$ cat src/rtl/irq_pending_latch.sv
// irq_pending_latch: synchronised sticky interrupt pending register with mask and ack/eoi service handshake
module irq_pending_latch #(
  parameter int SYNC_STAGES = 2,
  parameter bit LEVEL_MODE = 1'b0
) (
  input  logic       clk,
  input  logic       rst_n,
  input  logic [7:0] irq_in,
  input  logic [7:0] mask,
  input  logic       clr_all,
  output logic [7:0] req_out,
  output logic       en_out,
  output logic       irq_valid,
  input  logic       ack,
  input  logic [2:0] ack_code,
  input  logic       eoi,
  output logic [7:0] in_service
);
  typedef enum logic [1:0] {IDLE, REQ, SERVICE} state_t;
  state_t state_q, state_d;
  logic [SYNC_STAGES-1:0][7:0] sync_q, sync_d;
  logic [SYNC_STAGES:0] arm_q, arm_d;
  logic [7:0] prev_q, prev_d, pending_q, pending_d, req_out_q, req_out_d, in_service_q, in_service_d;
  logic valid_q, valid_d;
  logic [7:0] synced, edges, avail, ack_oh, ack_clr;
  logic ack_ok;
  // arm_q holds off edge detection until the synchroniser has flushed, so lines high across reset are not edges
  always_comb begin
    synced = sync_q[SYNC_STAGES-1];
    sync_d = {sync_q[SYNC_STAGES-2:0], irq_in};
    arm_d = {arm_q[SYNC_STAGES-1:0], 1'b1};
    prev_d = synced;
    edges = arm_q[SYNC_STAGES] ? synced & ~prev_q : '0;
    avail = pending_q & ~mask & ~in_service_q;
    ack_oh = 8'h80 >> ack_code;
    ack_ok = state_q == REQ && ack && |(ack_oh & avail);
    ack_clr = (ack_ok && !LEVEL_MODE) ? ack_oh : '0;
    pending_d = clr_all ? '0 : LEVEL_MODE ? synced : (pending_q & ~ack_clr) | edges;
    state_d = clr_all ? IDLE :
              state_q == IDLE ? (|avail ? REQ : IDLE) :
              state_q == REQ ? (ack_ok ? SERVICE : |avail ? REQ : IDLE) :
              eoi ? IDLE : SERVICE;
    in_service_d = clr_all ? '0 : ack_ok ? ack_oh : (state_q == SERVICE && eoi) ? '0 : in_service_q;
    req_out_d = clr_all ? '0 : pending_q & ~mask & ~ack_clr;
    valid_d = state_d == REQ;
  end
  always_ff @(posedge clk or negedge rst_n) begin
    if (!rst_n) begin
      state_q <= IDLE;
      sync_q <= '0;
      arm_q <= '0;
      prev_q <= '0;
      pending_q <= '0;
      req_out_q <= '0;
      in_service_q <= '0;
      valid_q <= 1'b0;
    end else begin
      state_q <= state_d;
      sync_q <= sync_d;
      arm_q <= arm_d;
      prev_q <= prev_d;
      pending_q <= pending_d;
      req_out_q <= req_out_d;
      in_service_q <= in_service_d;
      valid_q <= valid_d;
    end
  end
  assign req_out = req_out_q;
  assign en_out = valid_q;
  assign irq_valid = valid_q;
  assign in_service = in_service_q;
endmodule

$ cat config.mk
export PLATFORM = asap7
export DESIGN_NAME = irq_pending_latch
export DESIGN_NICKNAME = d
export VERILOG_FILES = /design/src/rtl/irq_pending_latch.sv
export SDC_FILE = /design/constraint.sdc
export NUM_CORES = 1
export LEC_CHECK = 0
export ABC_AREA = 1
export ABC_CLOCK_PERIOD_IN_PS = 350
export BUFFER_PORTS_ARGS = -buffer_cell BUFx3_ASAP7_75t_R
export CORE_MARGIN = 3
export CORE_UTILIZATION = 30
export CORNER = TC
export CTS_BUF_LIST = BUFx16f_ASAP7_75t_R
export DETAILED_ROUTE_END_ITERATION = 12
export PLACE_DENSITY_LB_ADDON = 0.1
export SLEW_MARGIN = 25
export SYNTH_ARGS = -nofsm -noshare
export SYNTH_HDL_FRONTEND = slang
export SYNTH_SLANG_ARGS = --single-unit
$ cat constraint.sdc
# times in ps, capacitances in fF
create_clock -name clk -period 350 [get_ports clk]
set_clock_uncertainty 5 [all_clocks]
set_input_delay 70 -clock clk [delete_from_list [all_inputs] [get_ports clk]]
set_output_delay 70 -clock clk [all_outputs]
set_load 10 [all_outputs]
==> summary.json, run 1 <==
{
  "place": {
    "number_of_buffer_cells_added_on_primary_ports": 41,
    "routability_congestion_estimate_from_global_placement": 0.542,
    "place_hpwl_um": 572,
    "pre_cts_slack_ps": 29.5,
    "dp.cells": 415
  },
  "power": {
    "power-per-cell-area_nw_per_um2": 7430,
    "ir_drop_v": 0.00310,
    "cellLeakagePower_nw": 32.3,
    "report.power.total_mw": 0.351
  },
  "cts": {
    "cts-hold-fix-buffers": 0,
    "worst_setup_hold_path_clk_slew_ps": 14,
    "setup_bufs_post_cts": 0,
    "cts_inserted_buffers": 5,
    "clock_tree.buffer_depth": 2,
    "post_cts.resized_instances": 0,
    "clk-insertion-delay-late_ps": 42,
    "clk_root_buf": "BUFx16f_ASAP7_75t_R",
    "htree_num_levels": 2,
    "clkSinkCount": 53,
    "tritoncts_clock_tree": "built"
  },
  "global_route": {
    "track_usage": 0.0302,
    "grt_max_degree": 54,
    "first_global_vias": 2093,
    "grt_first_pass_wirelength_mm": 1.12,
    "grt_remaining_overflow": 0
  },
  "floorplanning": {
    "fp.dieW_um": 17.2,
    "num_rows": 40,
    "core_area_sq_um": 120,
    "i_o_pin_cnt": 42,
    "floorplan.die_area_sq_um": 296,
    "effective_utilization_at_floorplan": 0.313,
    "dieHeight_um": 17.2
  },
  "sta": {
    "slew-limit-headroom": 0.506,
    "hold_violations": 0,
    "setup-violations-final": 0,
    "clock.fmax_ghz": 3.63,
    "finalMaxSlewViolations": 0,
    "grt_setup_unrepaired": "no",
    "final.min_clock_period_ps": 275,
    "final_min_period_over_clock_period": 0.787,
    "final_critical_path_setup_slack_ps": 74.7,
    "setup-tns-final_ps": 0,
    "tightest_slew_ps": 158
  },
  "critical_path": {
    "regToRegEndpoint": "pending_q[7]$_DFF_PN0_",
    "worstPathCellList": "BUFx3 -> NOR2x2 -> NAND2x2 -> NOR2x1 -> NOR2x1 -> NAND2x1 -> OAI21x1 -> BUFx3 -> OAI21x1 -> NAND2x1",
    "timing.reg2reg.worst_path_depth": 8,
    "crit_end": "pending_q[7]$_DFF_PN0_",
    "crit_path_start_kind": "primary input",
    "worst_reg2reg_path_startpoint": "in_service[1]$_DFFE_PN0P_",
    "timing.critical_path.buf_inv": 2,
    "arrival_ps": 291,
    "critical_path_s_largest_stage_delay_ps": 35,
    "critical_path_s_slowest_cell": "BUFx3_ASAP7_75t_R",
    "setup.worst_path.class": "in -> reg",
    "worst_setup_path_startpoint": "ack_code[1]",
    "critical_path.endpoint_type": "flop",
    "timing.critical_path.max_delay_family": "simple AND/OR/NAND/NOR gates",
    "timing.critical_path.depth": 10,
    "cp_max_fo": 7,
    "r2r_setup_slack_ps": 76,
    "timing.critical_path.required_ps": 366
  },
  "routing": {
    "detail_route.wirelength.m2_um": 279,
    "dr.pass1.iters": 4,
    "drt-wirelength-per-cell_um": 1.66,
    "routed_wirelength_um": 703,
    "drt-initial-drc-count": 31,
    "per_cell_via_count_in_the_routed_design": 5.09,
    "m4WireLength_um": 63,
    "routed-wl-m3_um": 318,
    "dr_total_vias": 2154,
    "post-route-drc-count": 0,
    "detail-route-antenna-nets": 0,
    "top_layer_used": "M5"
  },
  "yosys": {
    "synth_warnings": 1,
    "yosysTopAreaCellShare": 0.534,
    "post-synth-top-count-cell": "INVx1_ASAP7_75t_R",
    "syn-mean-instance-area_sq_um": 0.154,
    "synthFlopType": "DFFASRHQNx1_ASAP7_75t_R",
    "post_synth_most_frequent_cells": "INVx1_ASAP7_75t_R, DFFASRHQNx1_ASAP7_75t_R, NOR2x1_ASAP7_75t_R, OAI21x1_ASAP7_75t_R, NAND2x1_ASAP7_75t_R",
    "synth_area_sq_um": 37.6,
    "ys_types": 25,
    "synthDominantAreaCellType": "DFFASRHQNx1_ASAP7_75t_R",
    "synth-seq-cells": 53,
    "ys_async_sr_fraction": 1.00,
    "synth-seq-area-share": 0.534,
    "syn-instance-count": 244,
    "netlist_top_cells_area": "DFFASRHQNx1_ASAP7_75t_R, INVx1_ASAP7_75t_R, NOR2x1_ASAP7_75t_R"
  },
  "job": {
    "max-cap-violations": 0
  },
  "layout": {
    "number_of_inserted_filler_cells_in_the_final_layout": 657,
    "area_growth_pct": 25.4,
    "final_core_utilization": 0.393,
    "antenna_cells": 0,
    "final-instance-count-excl-fill": 423,
    "final_net_count": 366,
    "drive_gt1_frac": 0.236
  },
  "outcome": {
    "outcome": "finished, final reports clean"
  },
  "worst_hold_path": {
    "worstHoldPathType": "in -> reg"
  }
}
==> stage by stage <==
step	instance area, sq um	hold slack (ps)
after CTS	47.2	21.5
final	47.2	22.8
after detailed placement	45.4	42.3
after global placement	45.4	41.7
after global routing	47.2	21.0
after floorplan	39.9	41.6
==> report_power, final <==
part	total, mW	switching, mW	internal [mW]
Combinational	0.0471	0.0321	0.0149
Sequential	0.134	0.00349	0.131
Clock	0.169	0.0671	0.102
Total	0.351	0.103	0.248
==> registers in the layout (all words and copies together), names as in the netlist <==
name        count
prev_d          8
sync_d          8
req_out         8
arm_q           3
pending_q       8
prev_q          8
state_q         2
in_service      8
==> how the worst min path moves through the flow <==
stage	from	endpoint	slack, ps	depth (start not counted)
finish	irq_in[6]	sync_d[14]$_DFF_PN0_	23	1
detailed placement	sync_d[14]$_DFF_PN0_	prev_d[6]$_DFF_PN0_	42	1
global route	irq_in[4]	sync_d[12]$_DFF_PN0_	21	1
floorplan	arm_q[0]$_DFF_PN0_	arm_q[1]$_DFF_PN0_	42	1
global placement	sync_d[15]$_DFF_PN0_	prev_d[7]$_DFF_PN0_	42	1
CTS	irq_in[1]	sync_d[9]$_DFF_PN0_	22	1
==> cell families (layout without fill, tap and decap cells) <==
kind of cell | Yosys count | count (layout) | synth area share
compound gates | 36 | 36 | 0.111
flops | 53 | 53 | 0.534
simple gates | 84 | 84 | 0.252
buf+inv | 70 | 116 | 0.102
other cells | 1 | 54 | 0.00116
==> cell usage in the layout, fill, tap and decap left out <==
| master | count |
|---|---|
| INVx1_ASAP7_75t_R | 60 |
| TIEHIx1_ASAP7_75t_R | 54 |
| DFFASRHQNx1_ASAP7_75t_R | 53 |
| BUFx3_ASAP7_75t_R | 45 |
| NOR2x1_ASAP7_75t_R | 27 |
| OAI21x1_ASAP7_75t_R | 17 |
| NAND2x1_ASAP7_75t_R | 16 |
| NAND3x1_ASAP7_75t_R | 10 |
| AOI21x1_ASAP7_75t_R | 8 |
| OA21x2_ASAP7_75t_R | 8 |
| AND2x2_ASAP7_75t_R | 8 |
| OR3x1_ASAP7_75t_R | 8 |
| NAND3x2_ASAP7_75t_R | 5 |
| BUFx16f_ASAP7_75t_R | 5 |
| INVx3_ASAP7_75t_R | 3 |
| OAI22x1_ASAP7_75t_R | 3 |
| NOR3x1_ASAP7_75t_R | 2 |
| NAND2x2_ASAP7_75t_R | 2 |
| AND3x1_ASAP7_75t_R | 2 |
| INVx6_ASAP7_75t_R | 1 |
| NOR2x2_ASAP7_75t_R | 1 |
| AND4x1_ASAP7_75t_R | 1 |
| AND4x2_ASAP7_75t_R | 1 |
| OR4x1_ASAP7_75t_R | 1 |
| INVx5_ASAP7_75t_R | 1 |
| BUFx6f_ASAP7_75t_R | 1 |
==> metal layers <==
layer | vias to the layer above | track usage
M2 | 1187 | 0.0617
M5 | 0 | 0.0133
M7 | - | 0
M4 | 27 | 0.0183
M3 | 71 | 0.0554
M6 | 0 | 0
M1 | 869 | -
==> cell type report <==
type / count / area [sq um] / area share
Sequential cell: 53 / 20.1 / 0.426
Multi-Input combinational cell: 120 / 13.6 / 0.289
Timing Repair Buffer: 46 / 4.08 / 0.0865
Inverter: 62 / 2.84 / 0.0603
Tie cell: 54 / 2.36 / 0.0501
Tap cell: 80 / 2.33 / 0.0494
Clock buffer: 5 / 1.60 / 0.0340
Clock inverter: 3 / 0.219 / 0.00464
(Power assumes the default switching activity.)
==> run 2: changes to the inputs <==
Settings changed: ABC_CLOCK_PERIOD_IN_PS 350 to 250.
Clock period 350 ps to 250 ps, I/O delays scaled along.
==> run 2 against run 1 <==
Against the previous run:
- the run now ends with setup timing unresolved
- register-to-register slack got worse by 83 ps
- clock-buffer cell count unchanged
- wire length increased by 3.8%
- hold slack got worse by 20 ps
- power increased by 48%
- die area unchanged
- sequential cell count unchanged
- highest routed layer unchanged
==> summary.json, run 2 (same netlist as run 1, synthesis figures left out) <==
{
  "layout": {
    "drive_gt1_frac": 0.336,
    "final_cell_mix": "BUFx3_ASAP7_75t_R, INVx1_ASAP7_75t_R, TIEHIx1_ASAP7_75t_R, DFFASRHQNx1_ASAP7_75t_R, NOR2x1_ASAP7_75t_R",
    "final_net_count": 410,
    "postLayoutCellArea_sq_um": 51.8,
    "area_growth_pct": 37.8,
    "final_common_cell": "BUFx3_ASAP7_75t_R",
    "antenna_cells": 0
  },
  "cts": {
    "worst_setup_hold_path_clk_slew_ps": 14,
    "cts_inserted_buffers": 5,
    "tritoncts_clock_tree": "built",
    "clk_root_buf": "BUFx16f_ASAP7_75t_R",
    "clock_tree.buffer_depth": 2,
    "htree_num_levels": 2,
    "setup_bufs_post_cts": 0,
    "clkSinkCount": 53,
    "clk-insertion-delay-late_ps": 42
  },
  "power": {
    "cellLeakagePower_nw": 40.2,
    "power.combinational.fraction": 0.148,
    "clockPowerShare": 0.492,
    "p_seq_frac": 0.360,
    "power_switching_mw": 0.161,
    "power-per-cell-area_nw_per_um2": 10000,
    "ir_drop_v": 0.00510,
    "power.internal_mw": 0.359,
    "p_sw_frac": 0.310
  },
  "sta": {
    "final_critical_path_setup_slack_ps": -6.77,
    "finalMaxSlewViolations": 0,
    "final_min_period_over_clock_period": 1.03,
    "grt_setup_unrepaired": "yes",
    "hold_violations": 0,
    "slew-limit-headroom": 0.460,
    "setup-violations-final": 21,
    "final.min_clock_period_ps": 257,
    "setup-tns-final_ps": -46.2,
    "tightest_slew_ps": 173,
    "clock.fmax_ghz": 3.89
  },
  "critical_path": {
    "arrival_ps": 274,
    "timing.critical_path.required_ps": 268,
    "setup.worst_path.class": "reg -> reg",
    "worstPathCellList": "NOR2x1 -> NAND2x1 -> NOR2x1 -> NOR2x1 -> NAND2x1 -> OAI21x1 -> BUFx3 -> OAI21x1 -> NAND2x1",
    "crit_path_start_kind": "flop",
    "critical_path.endpoint_type": "flop",
    "cp_max_fo": 12,
    "regToRegEndpoint": "pending_q[7]$_DFF_PN0_",
    "critical_path_s_slowest_cell": "DFFASRHQNx1_ASAP7_75t_R",
    "critical_path_s_largest_stage_delay_ps": 61,
    "timing.reg2reg.worst_path_depth": 9,
    "worst_reg2reg_path_startpoint": "pending_q[5]$_DFF_PN0_",
    "r2r_setup_slack_ps": -7
  },
  "job": {
    "max-cap-violations": 0
  },
  "worst_hold_path": {
    "hold_path_startpoint": "irq_in[7]",
    "holdPathEnd": "sync_d[15]$_DFF_PN0_",
    "worstHoldPathType": "in -> reg",
    "hold_path_depth": 1
  },
  "routing": {
    "dr.pass1.iters": 4,
    "per_cell_via_count_in_the_routed_design": 5.09,
    "detail-route-antenna-nets": 0,
    "drt-wirelength-per-cell_um": 1.56,
    "drt-initial-drc-count": 62,
    "routed_wirelength_um": 730,
    "post-route-drc-count": 0,
    "dr_total_vias": 2378
  },
  "floorplanning": {
    "i_o_pin_cnt": 42,
    "effective_utilization_at_floorplan": 0.313,
    "dieHeight_um": 17.2,
    "fp.dieW_um": 17.2,
    "floorplan.die_area_sq_um": 296,
    "core_area_sq_um": 120,
    "num_rows": 40
  },
  "outcome": {
    "violations": "setup timing",
    "outcome": "finished, violations left"
  },
  "global_route": {
    "grt_remaining_overflow": 0,
    "grt_first_pass_wirelength_mm": 1.16,
    "track_usage": 0.0308,
    "first_global_vias": 2264,
    "grt_max_degree": 54
  },
  "place": {
    "detailed_place.area_sq_um": 49.1,
    "number_of_buffer_cells_added_on_primary_ports": 41,
    "routability_congestion_estimate_from_global_placement": 0.529,
    "place_hpwl_um": 584
  }
}
## run 2: changes by cell type in the layout (fill, tap and decap cells not counted), sizes merged
| cell | change |
|---|---|
| BUF | +44 |
| INV | -2 |
| CKINVDC | +2 |
## run 2: worst max-delay path: cells and delay by family (launching register included)
family                 cells  cell delay (ps)
DFF                        1               61
AOI/OAI and AO/OA          2               36
and+or+nand+nor            6               97
buffers and inverters      1               34
## run 2: per-stage QoR
step                power (mW)  worst slack (ps)  hold WS, ps  utilization  cells
floorplan                0.241             -33.8         23.8            -    297
global placement         0.267             -29.8         41.7        0.409    454
detailed placement       0.267             -29.3         42.1        0.409    454
CTS                      0.525             -7.19         1.40        0.429    462
global route             0.537             -14.7         1.19        0.432    467
finish                   0.520             -6.77         3.19        0.432    467
## run 2: final cells by class
class,count,area (sq um)
tap,80,2.33
timing repair buffer,90,7.98
multi-input combinational,120,13.8
clock buffer,5,1.60
inverter,62,2.95
fill,652,68.3
tie,54,2.36
sequential,53,20.1
clock inverter,3,0.758
## run 2: what timing repair did
action / 4_1_cts / 5_1_grt
endpoints found under the setup margin: 24 / 25
hold buffers: 0 / 5
pin swaps: 2 / 6
endpoints found under the hold margin: 0 / 5
gates resized for setup: 0 / 0
cloned: 0 / 0
## run 2: worst max path at each step
stage	from	end	slack, ps	cells past startpoint
6_report	pending_q[5]$_DFF_PN0_	pending_q[7]$_DFF_PN0_	-7	9
4_1_cts	pending_q[5]$_DFF_PN0_	pending_q[7]$_DFF_PN0_	-7	9
5_1_grt	pending_q[2]$_DFF_PN0_	in_service[3]$_DFFE_PN0P_	-15	9
3_5_place_dp	ack_code[0]	in_service[3]$_DFFE_PN0P_	-29	10
3_3_place_gp	ack_code[1]	in_service[3]$_DFFE_PN0P_	-30	10
2_1_floorplan	ack_code[0]	state_q[0]$_DFF_PN0_	-34	9
## run 2: power groups by stage
| stage | clock (mW) | combinational, mW | sequential (mW) |
|---|---|---|---|
| 2_1_floorplan | 0 | 0.0506 | 0.191 |
| 3_3_place_gp | 0 | 0.0760 | 0.191 |
| 3_5_place_dp | 0 | 0.0761 | 0.191 |
| 4_1_cts | 0.261 | 0.0763 | 0.188 |
| 5_1_grt | 0.268 | 0.0816 | 0.188 |
| 6_report | 0.256 | 0.0768 | 0.188 |
## run 2: routing by layer
metal,share of wire,routed length [um],GRT usage,up-vias
M1,-,-,-,956
M2,0.40,290,0.0634,1316
M3,0.46,333,0.0577,80
M4,0.090,66,0.0174,26
M5,0.055,40,0.0127,0
M6,0,0,0,0
M7,0,0,0,-
==> run 3: changes to the inputs <==
Settings changed: SETUP_SLACK_MARGIN set to 5.0.
==> run 3 against run 2 <==
Against the previous run:
- the run still ends with setup timing unresolved
- combinational power is 0.8% higher
- register-to-register slack worse by 2 ps
- cell count is 0.21% lower
- clock power is 3% lower
- die area stayed put
- critical path depth stayed put
- cell area is 0.67% lower
- setup slack worse by 2.3 ps
- critical path type unchanged
- critical endpoint is now in_service[7]$_DFFE_PN0P_
==> summary.json, run 3 (same netlist as run 1, synthesis figures left out) <==
{
  "outcome": {
    "outcome": "finished, violations left",
    "violations": "setup timing"
  },
  "layout": {
    "area_growth_pct": 36.9,
    "final_core_utilization": 0.429,
    "antenna_cells": 0,
    "drive_gt1_frac": 0.334,
    "final_cell_mix": "BUFx3_ASAP7_75t_R, INVx1_ASAP7_75t_R, TIEHIx1_ASAP7_75t_R, DFFASRHQNx1_ASAP7_75t_R, NOR2x1_ASAP7_75t_R",
    "final_net_count": 409,
    "final_common_cell": "BUFx3_ASAP7_75t_R",
    "final-instance-count-excl-fill": 466
  },
  "critical_path": {
    "critical_path_s_slowest_cell": "DFFASRHQNx1_ASAP7_75t_R",
    "worst_path_most_repeated_cell": "NOR2x1_ASAP7_75t_R",
    "setup.worst_path.class": "reg -> reg",
    "timing.reg2reg.worst_path_depth": 9,
    "crit_path_start_kind": "flop",
    "cp_max_fo": 8,
    "worstPathCellList": "NOR2x1 -> NAND2x1 -> NOR2x1 -> NOR2x1 -> NAND2x1 -> OAI21x1 -> BUFx6f -> NAND3x2 -> OAI21x1",
    "critical_path.endpoint_type": "flop",
    "critical_path_s_largest_stage_delay_ps": 61,
    "timing.critical_path.required_ps": 266,
    "arrival_ps": 275
  },
  "floorplanning": {
    "i_o_pin_cnt": 42,
    "fp.dieW_um": 17.2,
    "num_rows": 40,
    "effective_utilization_at_floorplan": 0.313,
    "core_area_sq_um": 120,
    "dieHeight_um": 17.2,
    "floorplan.die_area_sq_um": 296
  },
  "sta": {
    "slew-limit-headroom": 0.454,
    "setup-violations-final": 13,
    "final_critical_path_setup_slack_ps": -9.10,
    "clock.fmax_ghz": 3.86,
    "hold_violations": 0,
    "finalMaxSlewViolations": 0,
    "final_min_period_over_clock_period": 1.04,
    "final.min_clock_period_ps": 259,
    "tightest_slew_ps": 175,
    "grt_setup_unrepaired": "yes"
  },
  "global_route": {
    "track_usage": 0.0320,
    "grt_max_degree": 54,
    "first_global_vias": 2346,
    "grt_remaining_overflow": 0,
    "grt_first_pass_wirelength_mm": 1.21
  },
  "cts": {
    "worst_setup_hold_path_clk_slew_ps": 14,
    "cts_inserted_buffers": 5,
    "clkSinkCount": 53,
    "clk_root_buf": "BUFx16f_ASAP7_75t_R",
    "htree_num_levels": 2,
    "tritoncts_clock_tree": "built",
    "post_cts.resized_instances": 0,
    "clk-insertion-delay-late_ps": 42,
    "clock_tree.buffer_depth": 2
  },
  "routing": {
    "dr_total_vias": 2400,
    "routed-wl-m3_um": 331,
    "drt-initial-drc-count": 61,
    "detail-route-antenna-nets": 0,
    "routed_wirelength_um": 740,
    "m4WireLength_um": 67,
    "post-route-drc-count": 0,
    "dr.pass1.iters": 4,
    "per_cell_via_count_in_the_routed_design": 5.15,
    "drt-wirelength-per-cell_um": 1.59,
    "detail_route.wirelength.m2_um": 305
  },
  "worst_hold_path": {
    "hold_path_depth": 1,
    "worstHoldPathType": "in -> reg"
  },
  "power": {
    "cellLeakagePower_nw": 40.5,
    "ir_drop_v": 0.00498,
    "power-per-cell-area_nw_per_um2": 9980
  },
  "job": {
    "max-cap-violations": 0
  },
  "place": {
    "place_hpwl_um": 597,
    "dp.cells": 451,
    "routability_congestion_estimate_from_global_placement": 0.511,
    "number_of_buffer_cells_added_on_primary_ports": 41,
    "pre_cts_slack_ps": -33.9
  }
}
run 3: critical path: cells and delay by family, from the launching register on:
| kind | cells | cell delay, ps |
|---|---|---|
| buffers and inverters | 1 | 24 |
| flip-flops | 1 | 61 |
| AO/OA/AOI/OAI | 2 | 43 |
| AND/OR/NAND/NOR | 6 | 103 |
run 3: layout make-up:
class	count	area [sq um]
tie	54	2.36
fill	657	68.6
clock inverter	3	0.306
sequential	53	20.1
tap	80	2.33
multi-input combinational	120	13.8
clock buffer	5	1.60
timing repair buffer	89	8.08
inverter	62	2.95
run 3: repair_timing:
item,in CTS,in global routing
setup buffers,2,1
hold endpoints to repair,0,4
pin swaps,26,4
endpoints found under the setup margin,25,26
hold buffers,0,4
run 3: layer usage:
metal	vias to the layer above	GRT usage	part of all wire
M1	954	-	-
M2	1343	0.0708	0.41
M3	79	0.0575	0.45
M4	24	0.0164	0.091
M5	0	0.0124	0.049
M6	0	0	0
M7	-	0	0
run 3: path summary, 6_finish.rpt:
path	from	endpoint	slack (ps)
min	irq_in[1]	sync_d[9]$_DFF_PN0_	2
max	pending_q[7]$_DFF_PN0_	in_service[7]$_DFFE_PN0P_	-9
min in group asynchronous	rst_n	sync_d[12]$_DFF_PN0_	23
max reg2reg	pending_q[7]$_DFF_PN0_	in_service[7]$_DFFE_PN0P_	-9
min reg2reg	arm_q[1]$_DFF_PN0_	arm_q[2]$_DFF_PN0_	40
max in group asynchronous	rst_n	req_out[5]$_DFF_PN0_	169
run 3: per-stage QoR:
stage	power [mW]	hold WS, ps	cell area [sq um]	TNS, ps
after floorplan	0.242	23.8	40.5	-429
after global placement	0.268	41.6	49.0	-646
after detailed placement	0.268	41.9	49.0	-670
after CTS	0.520	0.885	51.1	-123
after global routing	0.533	0.0116	51.5	-369
final	0.514	1.53	51.5	-69.7
run 3: power breakdown:
part	switching (mW)	leakage, nW	total (mW)	internal [mW]
Clock	0.103	2.94	0.249	0.146
Combinational	0.0481	28.9	0.0774	0.0293
Sequential	0.00474	8.63	0.188	0.183
